**src/rtl/mcu_bus_pkg.sv**
```systemverilog
// Shared types and constants for the MCU bus controller: FSM states,
// the default memory/LED/TTY address map and the timeout counter width.
package mcu_bus_pkg;

    typedef enum logic [1:0] {
        IDLE   = 2'd0,
        ACCESS = 2'd1,
        RESP   = 2'd2
    } state_t;

    localparam logic [31:0] MEM_BASE  = 32'h0000_0000;
    localparam logic [31:0] LB_BASE   = 32'hFF00_0000;
    localparam logic [31:0] TTY_BASE  = 32'hFF00_0004;
    localparam logic [31:0] TTY_LIMIT = 32'hFF00_0008;

    localparam int TIMEOUT_CNT_W = 8;

    // Width of a binary slave index; never narrower than one bit.
    function automatic int sel_width(input int n);
        return (n > 1) ? $clog2(n) : 1;
    endfunction

endpackage

```
**src/rtl/mcu_bus_ctrl_if.sv**
```systemverilog
// Bus bundle between the RV32I master, the bus controller and its slaves.
// Handshake: master holds m_req_i and fields until the one-cycle m_ready_o strobe; a slave holds nothing and answers the one-hot s_req_o with s_ack_i.
interface mcu_bus_ctrl_if #(
    parameter int NUM_SLAVES = 3,
    parameter int AW         = 32,
    parameter int DW         = 32
);
    import mcu_bus_pkg::*;

    logic                     m_req_i;
    logic [AW-1:0]            m_addr_i;
    logic                     m_we_i;
    logic [DW/8-1:0]          m_be_i;
    logic [DW-1:0]            m_wdata_i;
    logic                     m_ready_o;
    logic [DW-1:0]            m_rdata_o;
    logic                     m_err_o;

    logic [NUM_SLAVES-1:0]    s_req_o;
    logic [AW-1:0]            s_addr_o;
    logic                     s_we_o;
    logic [DW/8-1:0]          s_be_o;
    logic [DW-1:0]            s_wdata_o;
    logic [NUM_SLAVES*DW-1:0] s_rdata_i;
    logic [NUM_SLAVES-1:0]    s_ack_i;

    state_t                   dbg_state;

    modport ctrl (
        input  m_req_i, m_addr_i, m_we_i, m_be_i, m_wdata_i,
        output m_ready_o, m_rdata_o, m_err_o,
        output s_req_o, s_addr_o, s_we_o, s_be_o, s_wdata_o,
        input  s_rdata_i, s_ack_i,
        output dbg_state
    );

    modport master (
        output m_req_i, m_addr_i, m_we_i, m_be_i, m_wdata_i,
        input  m_ready_o, m_rdata_o, m_err_o
    );

    modport slave (
        input  s_req_o, s_addr_o, s_we_o, s_be_o, s_wdata_o,
        output s_rdata_i, s_ack_i
    );

endinterface

```
**src/rtl/mcu_bus_decoder.sv**
```systemverilog
// Combinational address decoder: matches an address against per-slave
// [base, limit) windows, lowest index winning on overlap.
module mcu_bus_decoder
    import mcu_bus_pkg::*;
#(
    parameter int                       NUM_SLAVES = 3,
    parameter int                       AW         = 32,
    parameter logic [NUM_SLAVES*AW-1:0] SLV_BASE   = {TTY_BASE, LB_BASE, MEM_BASE},
    parameter logic [NUM_SLAVES*AW-1:0] SLV_LIMIT  = {TTY_LIMIT, TTY_BASE, LB_BASE},
    localparam int                      SEL_W      = sel_width(NUM_SLAVES)
) (
    input  logic [AW-1:0]         addr_i,
    output logic [NUM_SLAVES-1:0] hit_o,
    output logic [SEL_W-1:0]      sel_o,
    output logic                  miss_o
);

    logic [NUM_SLAVES-1:0] raw_hit;

    always_comb begin
        raw_hit = '0;
        hit_o   = '0;
        sel_o   = '0;
        miss_o  = 1'b1;
        for (int i = 0; i < NUM_SLAVES; i++) begin
            raw_hit[i] = (addr_i >= SLV_BASE[i*AW +: AW]) &&
                         (addr_i <  SLV_LIMIT[i*AW +: AW]);
        end
        // Walk downwards so the lowest matching index is the one left standing.
        for (int i = NUM_SLAVES - 1; i >= 0; i--) begin
            if (raw_hit[i]) begin
                sel_o  = SEL_W'(i);
                miss_o = 1'b0;
            end
        end
        if (!miss_o) begin
            hit_o = NUM_SLAVES'(1) << sel_o;
        end
    end

endmodule

```
**src/rtl/mcu_bus_ctrl.sv**
```systemverilog
// Single-master, N-slave bus controller: decodes, forwards with req/ack,
// inserts wait states, times out silent slaves and registers the response.
module mcu_bus_ctrl
    import mcu_bus_pkg::*;
#(
    parameter int                       NUM_SLAVES  = 3,
    parameter int                       AW          = 32,
    parameter int                       DW          = 32,
    parameter logic [NUM_SLAVES*AW-1:0] SLV_BASE    = {TTY_BASE, LB_BASE, MEM_BASE},
    parameter logic [NUM_SLAVES*AW-1:0] SLV_LIMIT   = {TTY_LIMIT, TTY_BASE, LB_BASE},
    parameter int                       TIMEOUT_CYC = 15
) (
    input  logic          clk_i,
    input  logic          rst_i,
    mcu_bus_ctrl_if.ctrl  bus
);

    localparam int BW    = DW / 8;
    localparam int SEL_W = sel_width(NUM_SLAVES);
    localparam logic [TIMEOUT_CNT_W-1:0] TO_LIM = TIMEOUT_CNT_W'(TIMEOUT_CYC);

    state_t                   state_q, state_d;
    logic [AW-1:0]            addr_q, addr_d;
    logic                     we_q, we_d;
    logic [BW-1:0]            be_q, be_d;
    logic [DW-1:0]            wdata_q, wdata_d;
    logic [SEL_W-1:0]         sel_q, sel_d;
    logic [DW-1:0]            rdata_q, rdata_d;
    logic                     err_q, err_d;
    logic [TIMEOUT_CNT_W-1:0] cnt_q, cnt_d;

    logic [NUM_SLAVES-1:0]    dec_hit;
    logic [SEL_W-1:0]         dec_sel;
    logic                     dec_miss;

    mcu_bus_decoder #(
        .NUM_SLAVES (NUM_SLAVES),
        .AW         (AW),
        .SLV_BASE   (SLV_BASE),
        .SLV_LIMIT  (SLV_LIMIT)
    ) u_decoder (
        .addr_i (bus.m_addr_i),
        .hit_o  (dec_hit),
        .sel_o  (dec_sel),
        .miss_o (dec_miss)
    );

    always_comb begin
        state_d = state_q;
        addr_d  = addr_q;
        we_d    = we_q;
        be_d    = be_q;
        wdata_d = wdata_q;
        sel_d   = sel_q;
        rdata_d = rdata_q;
        err_d   = err_q;
        cnt_d   = cnt_q;
        case (state_q)
            IDLE: begin
                if (bus.m_req_i) begin
                    addr_d  = bus.m_addr_i;
                    we_d    = bus.m_we_i;
                    be_d    = bus.m_be_i;
                    wdata_d = bus.m_wdata_i;
                    sel_d   = dec_sel;
                    err_d   = dec_miss;
                    rdata_d = '0;
                    cnt_d   = '0;
                    state_d = (|dec_hit) ? ACCESS : RESP;
                end
            end
            ACCESS: begin
                // An ack in the final counted cycle still wins over the timeout.
                if (bus.s_ack_i[sel_q]) begin
                    rdata_d = we_q ? '0 : bus.s_rdata_i[int'(sel_q)*DW +: DW];
                    err_d   = 1'b0;
                    state_d = RESP;
                end else begin
                    cnt_d = cnt_q + 1'b1;
                    if (cnt_d == TO_LIM) begin
                        rdata_d = '0;
                        err_d   = 1'b1;
                        state_d = RESP;
                    end
                end
            end
            RESP: begin
                cnt_d   = '0;
                state_d = IDLE;
            end
            default: state_d = IDLE;
        endcase
    end

    always_ff @(posedge clk_i or posedge rst_i) begin
        if (rst_i) begin
            state_q <= IDLE;
            addr_q  <= '0;
            we_q    <= 1'b0;
            be_q    <= '0;
            wdata_q <= '0;
            sel_q   <= '0;
            rdata_q <= '0;
            err_q   <= 1'b0;
            cnt_q   <= '0;
        end else begin
            state_q <= state_d;
            addr_q  <= addr_d;
            we_q    <= we_d;
            be_q    <= be_d;
            wdata_q <= wdata_d;
            sel_q   <= sel_d;
            rdata_q <= rdata_d;
            err_q   <= err_d;
            cnt_q   <= cnt_d;
        end
    end

    // Request and strobe are decoded from state flops, so reset clears them at once.
    assign bus.s_req_o   = (state_q == ACCESS) ? (NUM_SLAVES'(1) << sel_q) : '0;
    assign bus.s_addr_o  = addr_q;
    assign bus.s_we_o    = we_q;
    assign bus.s_be_o    = be_q;
    assign bus.s_wdata_o = wdata_q;
    assign bus.m_ready_o = (state_q == RESP);
    assign bus.m_rdata_o = rdata_q;
    assign bus.m_err_o   = err_q;
    assign bus.dbg_state = state_q;

endmodule

```
**src/flat_wrapper.sv**
```systemverilog
// flat-port wrapper written by rule: the top's interface ports become plain ports
module mcu_bus_ctrl_flat import mcu_bus_pkg::*;
#(
    parameter int                       NUM_SLAVES  = 3,
    parameter int                       AW          = 32,
    parameter int                       DW          = 32,
    parameter logic [NUM_SLAVES*AW-1:0] SLV_BASE    = {TTY_BASE, LB_BASE, MEM_BASE},
    parameter logic [NUM_SLAVES*AW-1:0] SLV_LIMIT   = {TTY_LIMIT, TTY_BASE, LB_BASE},
    parameter int                       TIMEOUT_CYC = 15
)
  (clk_i, rst_i, bus_m_req_i, bus_m_addr_i, bus_m_we_i, bus_m_be_i, bus_m_wdata_i, bus_m_ready_o, bus_m_rdata_o, bus_m_err_o, bus_s_req_o, bus_s_addr_o, bus_s_we_o, bus_s_be_o, bus_s_wdata_o, bus_s_rdata_i, bus_s_ack_i, bus_dbg_state);
  mcu_bus_ctrl_if #(.NUM_SLAVES(NUM_SLAVES), .AW(AW), .DW(DW)) bus_i ();
  input  logic clk_i;
  input  logic rst_i;
  input wire logic [$bits(bus_i.m_req_i)-1:0] bus_m_req_i;
  input wire logic [$bits(bus_i.m_addr_i)-1:0] bus_m_addr_i;
  input wire logic [$bits(bus_i.m_we_i)-1:0] bus_m_we_i;
  input wire logic [$bits(bus_i.m_be_i)-1:0] bus_m_be_i;
  input wire logic [$bits(bus_i.m_wdata_i)-1:0] bus_m_wdata_i;
  output wire logic [$bits(bus_i.m_ready_o)-1:0] bus_m_ready_o;
  output wire logic [$bits(bus_i.m_rdata_o)-1:0] bus_m_rdata_o;
  output wire logic [$bits(bus_i.m_err_o)-1:0] bus_m_err_o;
  output wire logic [$bits(bus_i.s_req_o)-1:0] bus_s_req_o;
  output wire logic [$bits(bus_i.s_addr_o)-1:0] bus_s_addr_o;
  output wire logic [$bits(bus_i.s_we_o)-1:0] bus_s_we_o;
  output wire logic [$bits(bus_i.s_be_o)-1:0] bus_s_be_o;
  output wire logic [$bits(bus_i.s_wdata_o)-1:0] bus_s_wdata_o;
  input wire logic [$bits(bus_i.s_rdata_i)-1:0] bus_s_rdata_i;
  input wire logic [$bits(bus_i.s_ack_i)-1:0] bus_s_ack_i;
  output wire logic [$bits(bus_i.dbg_state)-1:0] bus_dbg_state;
  assign bus_i.m_req_i = bus_m_req_i;
  assign bus_i.m_addr_i = bus_m_addr_i;
  assign bus_i.m_we_i = bus_m_we_i;
  assign bus_i.m_be_i = bus_m_be_i;
  assign bus_i.m_wdata_i = bus_m_wdata_i;
  assign bus_m_ready_o = bus_i.m_ready_o;
  assign bus_m_rdata_o = bus_i.m_rdata_o;
  assign bus_m_err_o = bus_i.m_err_o;
  assign bus_s_req_o = bus_i.s_req_o;
  assign bus_s_addr_o = bus_i.s_addr_o;
  assign bus_s_we_o = bus_i.s_we_o;
  assign bus_s_be_o = bus_i.s_be_o;
  assign bus_s_wdata_o = bus_i.s_wdata_o;
  assign bus_i.s_rdata_i = bus_s_rdata_i;
  assign bus_i.s_ack_i = bus_s_ack_i;
  assign bus_dbg_state = bus_i.dbg_state;
  mcu_bus_ctrl #(.NUM_SLAVES(NUM_SLAVES), .AW(AW), .DW(DW), .SLV_BASE(SLV_BASE), .SLV_LIMIT(SLV_LIMIT), .TIMEOUT_CYC(TIMEOUT_CYC)) u_core (.clk_i(clk_i), .rst_i(rst_i), .bus(bus_i));
endmodule
```
**config.mk**
```make
export PLATFORM = asap7
export DESIGN_NAME = mcu_bus_ctrl_flat
export DESIGN_NICKNAME = d
export VERILOG_FILES = /design/src/rtl/mcu_bus_pkg.sv /design/src/rtl/mcu_bus_ctrl_if.sv /design/src/rtl/mcu_bus_decoder.sv /design/src/rtl/mcu_bus_ctrl.sv /design/src/flat_wrapper.sv
export SDC_FILE = /design/constraint.sdc
export NUM_CORES = 1
export LEC_CHECK = 0
export BUFFER_PORTS_ARGS = -buffer_cell BUFx4_ASAP7_75t_R
export CAP_MARGIN = 20
export CELL_PAD_IN_SITES_DETAIL_PLACEMENT = 1
export CELL_PAD_IN_SITES_GLOBAL_PLACEMENT = 1
export CORE_UTILIZATION = 38
export CORNER = TC
export CTS_CLUSTER_SIZE = 30
export DETAILED_ROUTE_END_ITERATION = 10
export PLACE_DENSITY_LB_ADDON = 0.1
export SYNTH_ARGS = -nofsm -noshare
export SYNTH_HDL_FRONTEND = slang
export SYNTH_HIERARCHICAL = 1
export SYNTH_MINIMUM_KEEP_SIZE = 0
export SYNTH_SLANG_ARGS = --single-unit
```
**constraint.sdc**
```tcl
# times in ps, capacitances in fF
create_clock -name clk_i -period 400 [get_ports clk_i]
set_input_delay 60 -clock clk_i [delete_from_list [all_inputs] [get_ports clk_i]]
set_output_delay 60 -clock clk_i [all_outputs]
set_load 1 [all_outputs]
```
Yosys cells after proc, flatten, opt, wreduce, memory -nomap -nowiden
Cells that the tools add are included.
{ "totals": {"register_bits": 114, "inputBits": 171, "mem_bits_ro": 0, "latch_bits": 0, "n_memories": 0, "ram_bits": 0} }
{ "classes": {"shifts": 3, "n_addsub": 1, "reduce_logical": 10, "n_mul": 0, "mux": 27, "bitwise_logic": 0, "order_cmp": 6, "n_eq_ne": 6, "div_mod_pow": 0} }
{ "ops": {"columns": ["op", "n"], "rows": [
  ["32-bit two-way mux", 4],
  ["32-bit less-than comparator, second input constant", 3],
  ["96-bit by 8-bit variable part select with 32-bit output", 1],
  ["32-bit greater-or-equal comparator, second input constant", 2],
  ["32-bit case mux with 2 select lines", 1],
  ["8-bit case mux with 3 select lines", 1],
  ["8-bit two-way mux", 2],
  ["2-bit two-way mux", 7],
  ["8-bit by 1-bit adder with 8-bit output, second input constant", 1],
  ["8-bit by 4-bit == test with 1-bit output, second input constant", 1],
  ["1-bit two-way mux", 7],
  ["3-bit two-way mux", 2],
  ["3-bit AND reduction", 2],
  ["1-bit by 2-bit << shifter with 3-bit output, first input constant", 2],
  ["2-bit != test, second input constant", 2],
  ["2-bit case mux with 2 select lines", 1],
  ["2-bit AND reduction", 2],
  ["2-bit by 3-bit less-than comparator with 1-bit output, second input constant", 1],
  ["3-bit by 1-bit != test with 1-bit output, second input constant", 1],
  ["3-bit nonzero test", 1],
  ["3-bit OR reduction", 1],
  ["1-bit binary-select mux with 2-bit select", 1],
  ["2-bit by 1-bit == test with 1-bit output, second input constant", 1],
  ["2-bit == test, second input constant", 1],
  ["4 further kinds", 5]
]} }

Longest topological paths before layout
Gate-level depths: netlist of the first run.
{ "logic_depth": {"depth_word": 11, "depth_mapped": 8} }

Modules after synthesis
Netlist of the first run, hierarchy kept.
{ "modules_own_cells": {"columns": ["module", "area_per_inst_um2", "cells_per_inst", "instances"], "rows": [
  ["mcu_bus_ctrl", 87.378, 628, 1],
  ["mcu_bus_decoder", 2.172, 20, 1]
]} }

Worst setup path after synthesis of the first run
No wires, ideal clock.
{ "synth_path": {"path_type": "reg-to-reg", "startpoint": "register u_core.sel_q[0]", "endpoint": "register u_core.rdata_q[0] (netlist: u_core/bus.m_rdata_o[0])", "period_less_slack_ps": 254.6, "path_buffers": 2, "arrival_time_ps": 227.6, "setup_time_ps": 26.9, "path_slack_ps": 145.4, "stages_incl_launch_ff": 8, "path_cell_list": "DFFASRHQNx1 > BUFx6f > AND2x2 > AO21x2 > AOI211x1 > AOI21x1 > BUFx6f > OAI21x1"} }
{ "synth_between": {"elab_chain_cells": 4} }
{ "synth_rtl": {"columns": ["item", "line", "text"], "rows": [
  ["start: declaration", "mcu_bus_ctrl.sv:27", "logic [SEL_W-1:0] sel_q, sel_d;"],
  ["start signal: assignment", "mcu_bus_ctrl.sv:112", "sel_q <= sel_d;"],
  ["96-bit by 8-bit variable part select with 32-bit output or 1-bit binary-select mux with 2-bit select (tied branches)", "mcu_bus_ctrl.sv:75, mcu_bus_ctrl.sv:74", null],
  ["32-bit two-way mux or 1-bit two-way mux (tied branches)", "mcu_bus_ctrl.sv:75, mcu_bus_ctrl.sv:74", null],
  ["32-bit two-way mux or 3-bit by 1-bit != test with 1-bit output (tied branches)", null, null],
  ["32-bit case mux with 2 select lines or 3-bit AND reduction (tied branches)", null, null],
  ["end signal: assignment", "mcu_bus_ctrl.sv:113", "rdata_q <= rdata_d;"],
  ["end: declaration", "mcu_bus_ctrl.sv:28", "logic [DW-1:0] rdata_q, rdata_d;"]
]} }
Parallel ways exist; a longest one is shown, timed or not. The select of a mux whose other input is x is not followed.
A chain may end at the register's enable or synchronous reset.

Worst setup path in the final report of the first run
{ "layout_path": {"startpoint": "register u_core.sel_q[0]", "endpoint": "output bus_s_req_o[2]"} }
{ "layout_between": {"elab_chain_cells": 2} }
{ "layout_rtl": {"columns": ["item", "line", "text"], "rows": [
  ["1-bit by 2-bit << shifter with 3-bit output", "mcu_bus_ctrl.sv:120", "assign bus.s_req_o = (state_q == ACCESS) ? (NUM_SLAVES'(1) << sel_q) : '0;"],
  ["3-bit two-way mux", "mcu_bus_ctrl.sv:120", null],
  ["end: declaration", "flat_wrapper.sv:23", "output wire logic [$bits(bus_i.s_req_o)-1:0] bus_s_req_o;"]
]} }
No other way between the ends.

==> results of run 1 <==
per-stage QoR:
step / total power, W / hold slack (ps) / instances
final: 0.001927 / 12.21 / 1158
after floorplan: 0.001232 / 54.79 / 761
after CTS: 0.001944 / 14.26 / 1158
after global routing: 0.002004 / 11.61 / 1158
after detailed placement: 0.001573 / 56.67 / 1126
after global placement: 0.001568 / 56.46 / 1126
worst reg2reg max path, stage delays in order (launching register included):
cell                     delay (ps)
DFFASRHQNx1_ASAP7_75t_R          86
AND2x2_ASAP7_75t_R               36
AO21x2_ASAP7_75t_R               28
AO32x1_ASAP7_75t_R               37
BUFx3_ASAP7_75t_R                49
NAND2x1_ASAP7_75t_R              39
OAI21x1_ASAP7_75t_R              15
flip-flops by register name (all words and copies together) (netlist names):
register / cells
u_core/cnt_q: 8
u_core/sel_q: 2
u_core/bus.m_rdata_o: 32
u_core/bus.s_be_o: 4
u_core/bus.m_err_o: 1
u_core/bus.s_addr_o: 32
u_core/bus.dbg_state: 2
u_core/bus.s_wdata_o: 32
u_core/bus.s_we_o: 1
where the power goes:
part	total, W	internal [W]	switching (W)
clock network	0.000369	0.000203	0.000166
registers	0.000578	0.000512	0.0000654
logic	0.000980	0.000542	0.000438
total	0.00193	0.00126	0.000669
placed cells by master (no fill, tap or decap), types with 3 or more instances in the layout:
cell type | synthesis | final
BUFx4_ASAP7_75t_R | 1 | 279
DFFASRHQNx1_ASAP7_75t_R | 114 | 114
TIEHIx1_ASAP7_75t_R | 1 | 114
INVx1_ASAP7_75t_R | 113 | 112
OR2x2_ASAP7_75t_R | 76 | 76
OA21x2_ASAP7_75t_R | 72 | 72
AND2x2_ASAP7_75t_R | 39 | 39
AO21x1_ASAP7_75t_R | 38 | 38
AO22x1_ASAP7_75t_R | 35 | 35
OAI21x1_ASAP7_75t_R | 35 | 35
NAND2x1_ASAP7_75t_R | 34 | 34
BUFx10_ASAP7_75t_R | 0 | 18
AND3x1_ASAP7_75t_R | 9 | 9
BUFx3_ASAP7_75t_R | 1 | 9
OR3x1_ASAP7_75t_R | 8 | 8
OR4x1_ASAP7_75t_R | 6 | 6
INVx4_ASAP7_75t_R | 0 | 5
INVx2_ASAP7_75t_R | 5 | 5
BUFx6f_ASAP7_75t_R | 9 | 5
INVx5_ASAP7_75t_R | 0 | 4
INVx3_ASAP7_75t_R | 1 | 3
NOR2x1_ASAP7_75t_R | 3 | 3
OA211x2_ASAP7_75t_R | 3 | 3
kinds of logic after synthesis:
logic type | after synthesis
flops | 114
buf+inv | 159
other cells | 1
simple gates | 183
compound gates | 191
cell usage after synthesis (2+ instances only):
cell type	number	area share, %
DFFASRHQNx1_ASAP7_75t_R	114	48
INVx1_ASAP7_75t_R	113	5.5
OR2x2_ASAP7_75t_R	76	7.4
OA21x2_ASAP7_75t_R	72	8.2
AND2x2_ASAP7_75t_R	39	3.8
AO21x1_ASAP7_75t_R	38	3.7
AO22x1_ASAP7_75t_R	35	5.1
OAI21x1_ASAP7_75t_R	35	4.6
NAND2x1_ASAP7_75t_R	34	3.3
BUFx2_ASAP7_75t_R	28	2.3
AND3x1_ASAP7_75t_R	9	0.88
BUFx6f_ASAP7_75t_R	9	1.5
OR3x1_ASAP7_75t_R	8	0.78
OR4x1_ASAP7_75t_R	6	0.68
INVx2_ASAP7_75t_R	5	0.33
NOR2x1_ASAP7_75t_R	3	0.29
OA211x2_ASAP7_75t_R	3	0.39
AND4x1_ASAP7_75t_R	2	0.23
AND5x1_ASAP7_75t_R	2	0.26
AO32x1_ASAP7_75t_R	2	0.26
AOI21x1_ASAP7_75t_R	2	0.26
timing repair:
| action | in CTS | in global routing |
|---|---|---|
| gates resized for setup | 0 | 0 |
| hold buffers | 1 | 0 |
| endpoints found under the hold margin | 10 | 0 |
| setup buffers | 0 | 0 |
final timing paths:
| kind | from | to | depth (start not counted) |
|---|---|---|---|
| hold reg to reg | u_core/bus.m_rdata_o[9] | u_core/bus.m_rdata_o[9] | 1 |
| min in group clk_i | bus_m_wdata_i[18] | u_core/bus.s_wdata_o[18] | 3 |
| setup reg to reg | u_core/sel_q[0] | u_core/bus.m_rdata_o[8] | 6 |
| setup / recovery | u_core/sel_q[0] | bus_s_req_o[2] | 4 |
| hold / removal | rst_i | u_core/bus.s_wdata_o[18] | 3 |
| max in group asynchronous | rst_i | u_core/bus.s_wdata_o[28] | 4 |
area by class of cell:
class	instances	area [um^2]	area share, %
sequential	114	43.22	33.41
multi-input combinational	374	37.32	28.86
timing repair buffer	294	30.17	23.32
inverter	119	5.336	4.126
tie	114	4.986	3.855
clock buffer	18	3.572	2.762
tap	112	3.266	2.525
clock inverter	13	1.473	1.139
per-layer routing:
metal  wire [um]  vias to the layer above  share of wire (%)
M7             0                        -                  0
M6             0                        0                  0
M5           162                        0                6.6
M4           320                      163                 13
M3          1013                      461                 41
M2           952                     3839                 39
M1             -                     2737                  -
==> metrics list, run 1 <==
* Post-synthesis share of cell area spent on xor and xnor gates: 0%
- Setup TNS after final layout: 0 ps
- Remaining DRCs: 0
- Entering global routing, the biggest net connects 72 pins.
- Half-perimeter wire length after detailed placement: 1.908 mm
- The worst setup path is captured at an output port.
- The via count of the first global-routing pass was 6,971.
- Die Span Y: between 15 and 20 um
* Type of the worst setup path: register to output port
* Clock input transition at the sequential cells of the worst setup and hold paths: 16 ps
- Number of violations of the max-capacitance limit: 0
- Slowest stage delay, CP: 86 ps
- Routed len/inst: 2.114 um
- For this run, asynchronously set or reset flops after synthesis account for 100.0%.
- Final setup skew: 4.976 ps
- Synthesis produced between 600 and 700 cells.
- Fraction of the mapped netlist area in adder cells: 0%
* H-tree level count: 4
- Highest net fanout along the worst path: 23
- The most used flip-flop cell after synthesis is DFFASRHQNx1_ASAP7_75t_R.
- Routed Wire Length: 2.448 mm
* Count of different cell masters after synthesis: 34
- Mapped cell area: 89.55 um^2
- In this run the worst hold path is classified as input port to asynchronous set/reset pin.
- Among the stages of the critical path, the cell type that occurs most often is AND2x2_ASAP7_75t_R.
* Result of the run: finished, final reports clean
- Peak-usage layer in the global routing report: M2
- Setup slack on the worst reg-to-reg path comes out at approximately 100 ps.
* Cell chain of the critical path: AND2x2, BUFx3, AND2x2, BUFx4
* Vias: 7,200
- For this run the aggregate overflow at the end of global routing stands at 0.
- Setup violations remaining at the end of the flow were counted as 0.
* Max Freq: 2.654 GHz
* Portion of the post-synthesis area used by sequential elements: 48.26%
- Die width: 17.35 um
- Post-layout worst setup margin: 23.18 ps
* Syn. warnings: 34
- Cells with a size suffix above 1 make up 50.29% of the layout.
- At the end of routability-driven placement, the weighted congestion stood at 0.5455.
* Data required, critical path: between 300 and 400 ps
- After synthesis the netlist holds a flip-flop and latch count of about 110.
- M3 Resource Use GR: 16.58%
- Broken down by cell family, the worst path's largest delay share belongs to flip-flops.
- The count of buffers added on input and output ports is 278.
- RSZ-0062 raised after global routing: no
* Number of buffers between clock root and the deepest sink: 2
* Number of rows in the core area: 56
- Crit start category: register
- Signal arrival time at the worst endpoint: roughly 320 ps
* Initial core utilization: 38.76%
- Static power due to leakage: 106.9 nW
* Placed instance area: 124.2 um^2
- For this run, the total global-route usage over all layers was measured as 9.829%.
- Area fraction in compound gates after synthesis: 23.23%
- The clock reaches the later pin of the worst-skew pair after 83 ps.
- Placeable core region: about 230 um^2
- The clock period could shrink to 376.8 ps.
* Critical path buffers and inverters: 2
- Clock buffers created by TritonCTS: 17
- TritonCTS built the clock tree.
* Area grow syn2layout: 44.43%
* Share of the clock period used by the worst path after layout: 94.20%
- Wire length of the first global-routing pass: between 3 and 4 mm
- The detail route stage leaves a number of antenna-violating nets equal to 0.
* Count of pins over their slew limit: 0
* Slowest stage cell on the critical path: DFFASRHQNx1_ASAP7_75t_R
* Non-Filler Cell Area, Final: 129.3 um^2
* Total iterations of the first detailed-routing run: 3
* Final Hold Fails: 0
- Overall die area: 301.1 um^2
* Cell at the root of the clock tree: BUFx4_ASAP7_75t_R
- The synthesized netlist devotes a little under a fifth of its cell area to simple gates.
- Number of nets in the final layout: approximately 1,200
* PwrDens: between 10,000 and 15,000 nW/um^2
- For this design, the sink count on the clock tree is 114.
- Across the VDD grid, the largest voltage drop is 4.033 mV.
- Pre-CTS setup slack: ~110 ps
- Measured slew at the worst slew-check pin: between 100 and 150 ps
- GRT M2 Usage: 22.49%
* Number of top-level design ports: 279
* Antenna diode count: 0
* Number of vias per cell after detailed routing: just over 6
- The layout has 1,725 filler cells.
- M4 Use GR: under 10%
- Final core occ: 55.98%
* Synthesized area per cell: 0.1382 um^2
- For this block, the initial DRC count from the detailed router was 112.
- Worst relative slew slack: 55.50%
- After synthesis, the largest family of logic cells by area is compound AO/OA/AOI/OAI gates.
No activity file was read; power rests on OpenSTA's default activity.
==> run 2, diff against run 1 <==
--- a/config.mk
+++ b/config.mk
@@ -9,8 +9,10 @@
 export CAP_MARGIN = 20
 export CELL_PAD_IN_SITES_DETAIL_PLACEMENT = 1
 export CELL_PAD_IN_SITES_GLOBAL_PLACEMENT = 1
+export CORE_ASPECT_RATIO = 1.4
 export CORE_UTILIZATION = 38
 export CORNER = TC
+export CTS_BUF_LIST = BUFx16f_ASAP7_75t_R
 export CTS_CLUSTER_SIZE = 30
 export DETAILED_ROUTE_END_ITERATION = 10
 export PLACE_DENSITY_LB_ADDON = 0.1
==> run 2 against run 1 <==
Compared with the run above: core utilization rose by 0.99 points; final cell count grew 1.6%; sequential share of layout area shrank 0.43 points; clock-buffer cell count down 1; combinational power shrank 0.8%; die area up 0.29%.
==> metrics list, run 2 (synthesis gave the netlist of run 1 again) <==
- Result of the run: finished, final reports clean
- The H-tree depth came to 4 (unchanged).
- The horizontal die dimension is 14.97 um (-14%).
- The number of I/O pins came to 279 (unchanged).
- Max Freq: 3.015 GHz (+14%)
- Type of the worst setup path: register to output port
- The number of maximum-capacitance violations came to 0 (unchanged).
* Routed length on M3: 1.129 mm (+11%)
- The ratio of routed vias to standard cells is 6.092 (-2.0%).
* Number of rows in the core area: 66 (+18%)
- The number of cells in the finished layout apart from fillers came to 1,177 (+1.6%).
* Crit start category: register
- The relative slew slack was 34.65% (-21 points).
* Final GP Congestion: 0.5596 (+2.6%)
- Area grow syn2layout: 46.30%
- The total DRC errors in the routed layout was 0 (unchanged).
- The top cell types in the final layout, fill and taps aside, are BUFx4_ASAP7_75t_R (278), INVx1_ASAP7_75t_R (115), DFFASRHQNx1_ASAP7_75t_R (114), TIEHIx1_ASAP7_75t_R (114), OR2x2_ASAP7_75t_R (76).
- Static power due to leakage: 109.3 nW (+2.3%)
* Routed len/inst: 2.076 um (-1.8%)
- The floorplan die height is 20.16 um (+16%).
* Vias: 7,170 (-0.42%)
- The number of buffers created by CTS was 17 (unchanged).
- The detailed-routing wirelength on M2 is 873 um (-8.3%).
- Vias in the first global route: 7,120 (+2.1%)
- TritonCTS built the clock tree.
- Routed Wire Length: 2.443 mm (-0.20%)
- Post-CTS Setup Bufs: 0 (unchanged)
* Share of the clock period used by the worst path after layout: 82.93% (-11 points)
- Final setup violation count: 0 (unchanged)
- Measured slew at the worst slew-check pin: 209.1 ps (+66.72 ps)
- The area of the die was 301.9 um^2 (+0.29%).
- Leaving out fill and tap cells, the most frequent cell in the layout is BUFx4_ASAP7_75t_R.
- Initial core utilization: 38.94% (+0.18 points)
* Source of the critical timing path: u_core/sel_q[0]
* Data required, critical path: 340 ps (about the same)
* Critical path endpoint category: output port
* Gates resized, CTS repair: 0 (unchanged)
- Pin count of the biggest net entering global routing: 72 (unchanged)
- The maximum net fanout on the critical path is 33 (+43%).
- Insertion delay of the later-clocked pin in the worst-skew pair: 59 ps (-24 ps)
- The share of cells above drive strength 1 came to 49.95% (-0.33 points).
- Antenna diode count: 0 (unchanged)
- Number of nets in the final layout: 1,203 (-0.17%)
- Area occupied by multi-input gates: 37.32 um^2 (unchanged)
- Final core occ: 56.97% (+0.99 points)
* Peak supply drop: 5.020 mV (+24%)
- Final Hold Fails: 0 (unchanged)
- The buffer depth of the longest clock path is 2 (unchanged).
* Antenna Nets Post-Route: 0 (unchanged)
- The sequential cell area in the final layout is 43.22 um^2 (unchanged).
- Grt ovf: 0 (unchanged)
- The number of hold buffers added after CTS came to 0 (-1).
- Sink count of the clock tree: 114 (unchanged)
* Half-perimeter wire length after detailed placement: 1.860 mm (-2.5%)
- The count of placed standard cells including taps came to 1,145 (+1.7%).
* Iteration-0 DRC Markers: 122 (+8.9%)
* Signal arrival time at the worst endpoint: 272 ps (-45 ps)
- Clock input transition at the sequential cells of the worst setup and hold paths: 11 ps (-5 ps)
- The total of fill cells in the finished design is 1,728 (+0.17%).
- Setup repair after global routing left no endpoint under its margin.
- Placeable core region: 230.0 um^2 (-0.47%)
- Setup TNS after final layout: 0 ps (unchanged)
* Cell at the root of the clock tree: BUFx16f_ASAP7_75t_R
- The time the final worst path needs with I/O delays and setup was 331.7 ps (-45.12 ps).
- Overall routing resource usage: 9.932% (+0.10 points)
- The path class of the tightest hold or removal check is input port to asynchronous set/reset pin.
- The post-route clock skew was 5.232 ps (+0.2555 ps).
* I/O Buffers: 278 (unchanged)
* Sum of M4 wire segment lengths after detailed routing: 277 um (-13%)
- PwrDens: 15,410 nW/um^2 (+3.5%)
- The global-route wire length before repair came to 3.797 mm (+1.2%).
* Setup slack of the most critical reg-to-reg path: 69 ps (-33 ps)
- The length of the first detailed-routing pass in iterations was 4 (+1).
- The number of max-slew violations in the final report is 0 (unchanged).
* Reg2Reg Launch Point: u_core/bus.dbg_state[0]
-- run 2: cell count changes in the layout (fill, tap and decap cells not counted), sizes merged --
| cell | delta |
|---|---|
| CKINVDC | -1 |
| BUF | -3 |
| INV | +3 |
-- run 2: layout make-up --
| type | instances | area share [%] |
|---|---|---|
| clock buffers | 17 | 4.162 |
| repair buffers | 292 | 22.81 |
| clock inverters | 15 | 0.7345 |
| tie cells | 114 | 3.806 |
| well taps | 132 | 2.938 |
| inverters | 119 | 4.073 |
| flip-flops and latches | 114 | 32.98 |
| multi-input cells | 374 | 28.49 |
-- run 2: worst max-delay path, stage by stage (launching register included) --
cell	delay, ps
DFFASRHQNx1_ASAP7_75t_R	76
AND2x2_ASAP7_75t_R	33
BUFx3_ASAP7_75t_R	36
AND2x2_ASAP7_75t_R	35
BUFx4_ASAP7_75t_R	26
-- run 2: power by group --
part / internal [W] / switching [W] / leakage, nW
Sequential: 0.000514 / 0.0000644 / 19.6
Combinational: 0.000538 / 0.000434 / 80.1
Clock: 0.000300 / 0.000168 / 9.62
Total: 0.00135 / 0.000667 / 109
-- run 2: final timing paths --
kind | to | depth (start not counted)
max in group asynchronous | u_core/bus.s_addr_o[21] | 3
hold reg to reg | u_core/bus.m_rdata_o[7] | 1
min in group clk_i | u_core/bus.s_wdata_o[11] | 3
setup reg to reg | u_core/bus.s_wdata_o[15] | 5
hold / removal | u_core/bus.s_wdata_o[17] | 2
setup / recovery | bus_s_req_o[2] | 4
-- run 2: metal layers --
| layer | global-route usage, % | up-vias | share of wire [%] |
|---|---|---|---|
| M7 | 0 | - | 0 |
| M6 | 0 | 0 | 0 |
| M5 | 4.564 | 0 | 6.7 |
| M4 | 5.501 | 152 | 11 |
| M3 | 19.06 | 422 | 46 |
| M2 | 19.98 | 3862 | 36 |
| M1 | - | 2734 | - |
-- run 2: through the flow --
stage	hold WS, ps	power (W)	area, um^2	setup WS [ps]
3_5_place_dp	56.81	0.001565	124.6	92.66
4_1_cts	34.08	0.002039	131.0	63.38
3_3_place_gp	56.26	0.001561	124.6	92.48
5_1_grt	34.46	0.002097	131.0	55.09
6_report	31.67	0.002019	131.0	68.30
2_1_floorplan	54.79	0.001232	94.49	35.08
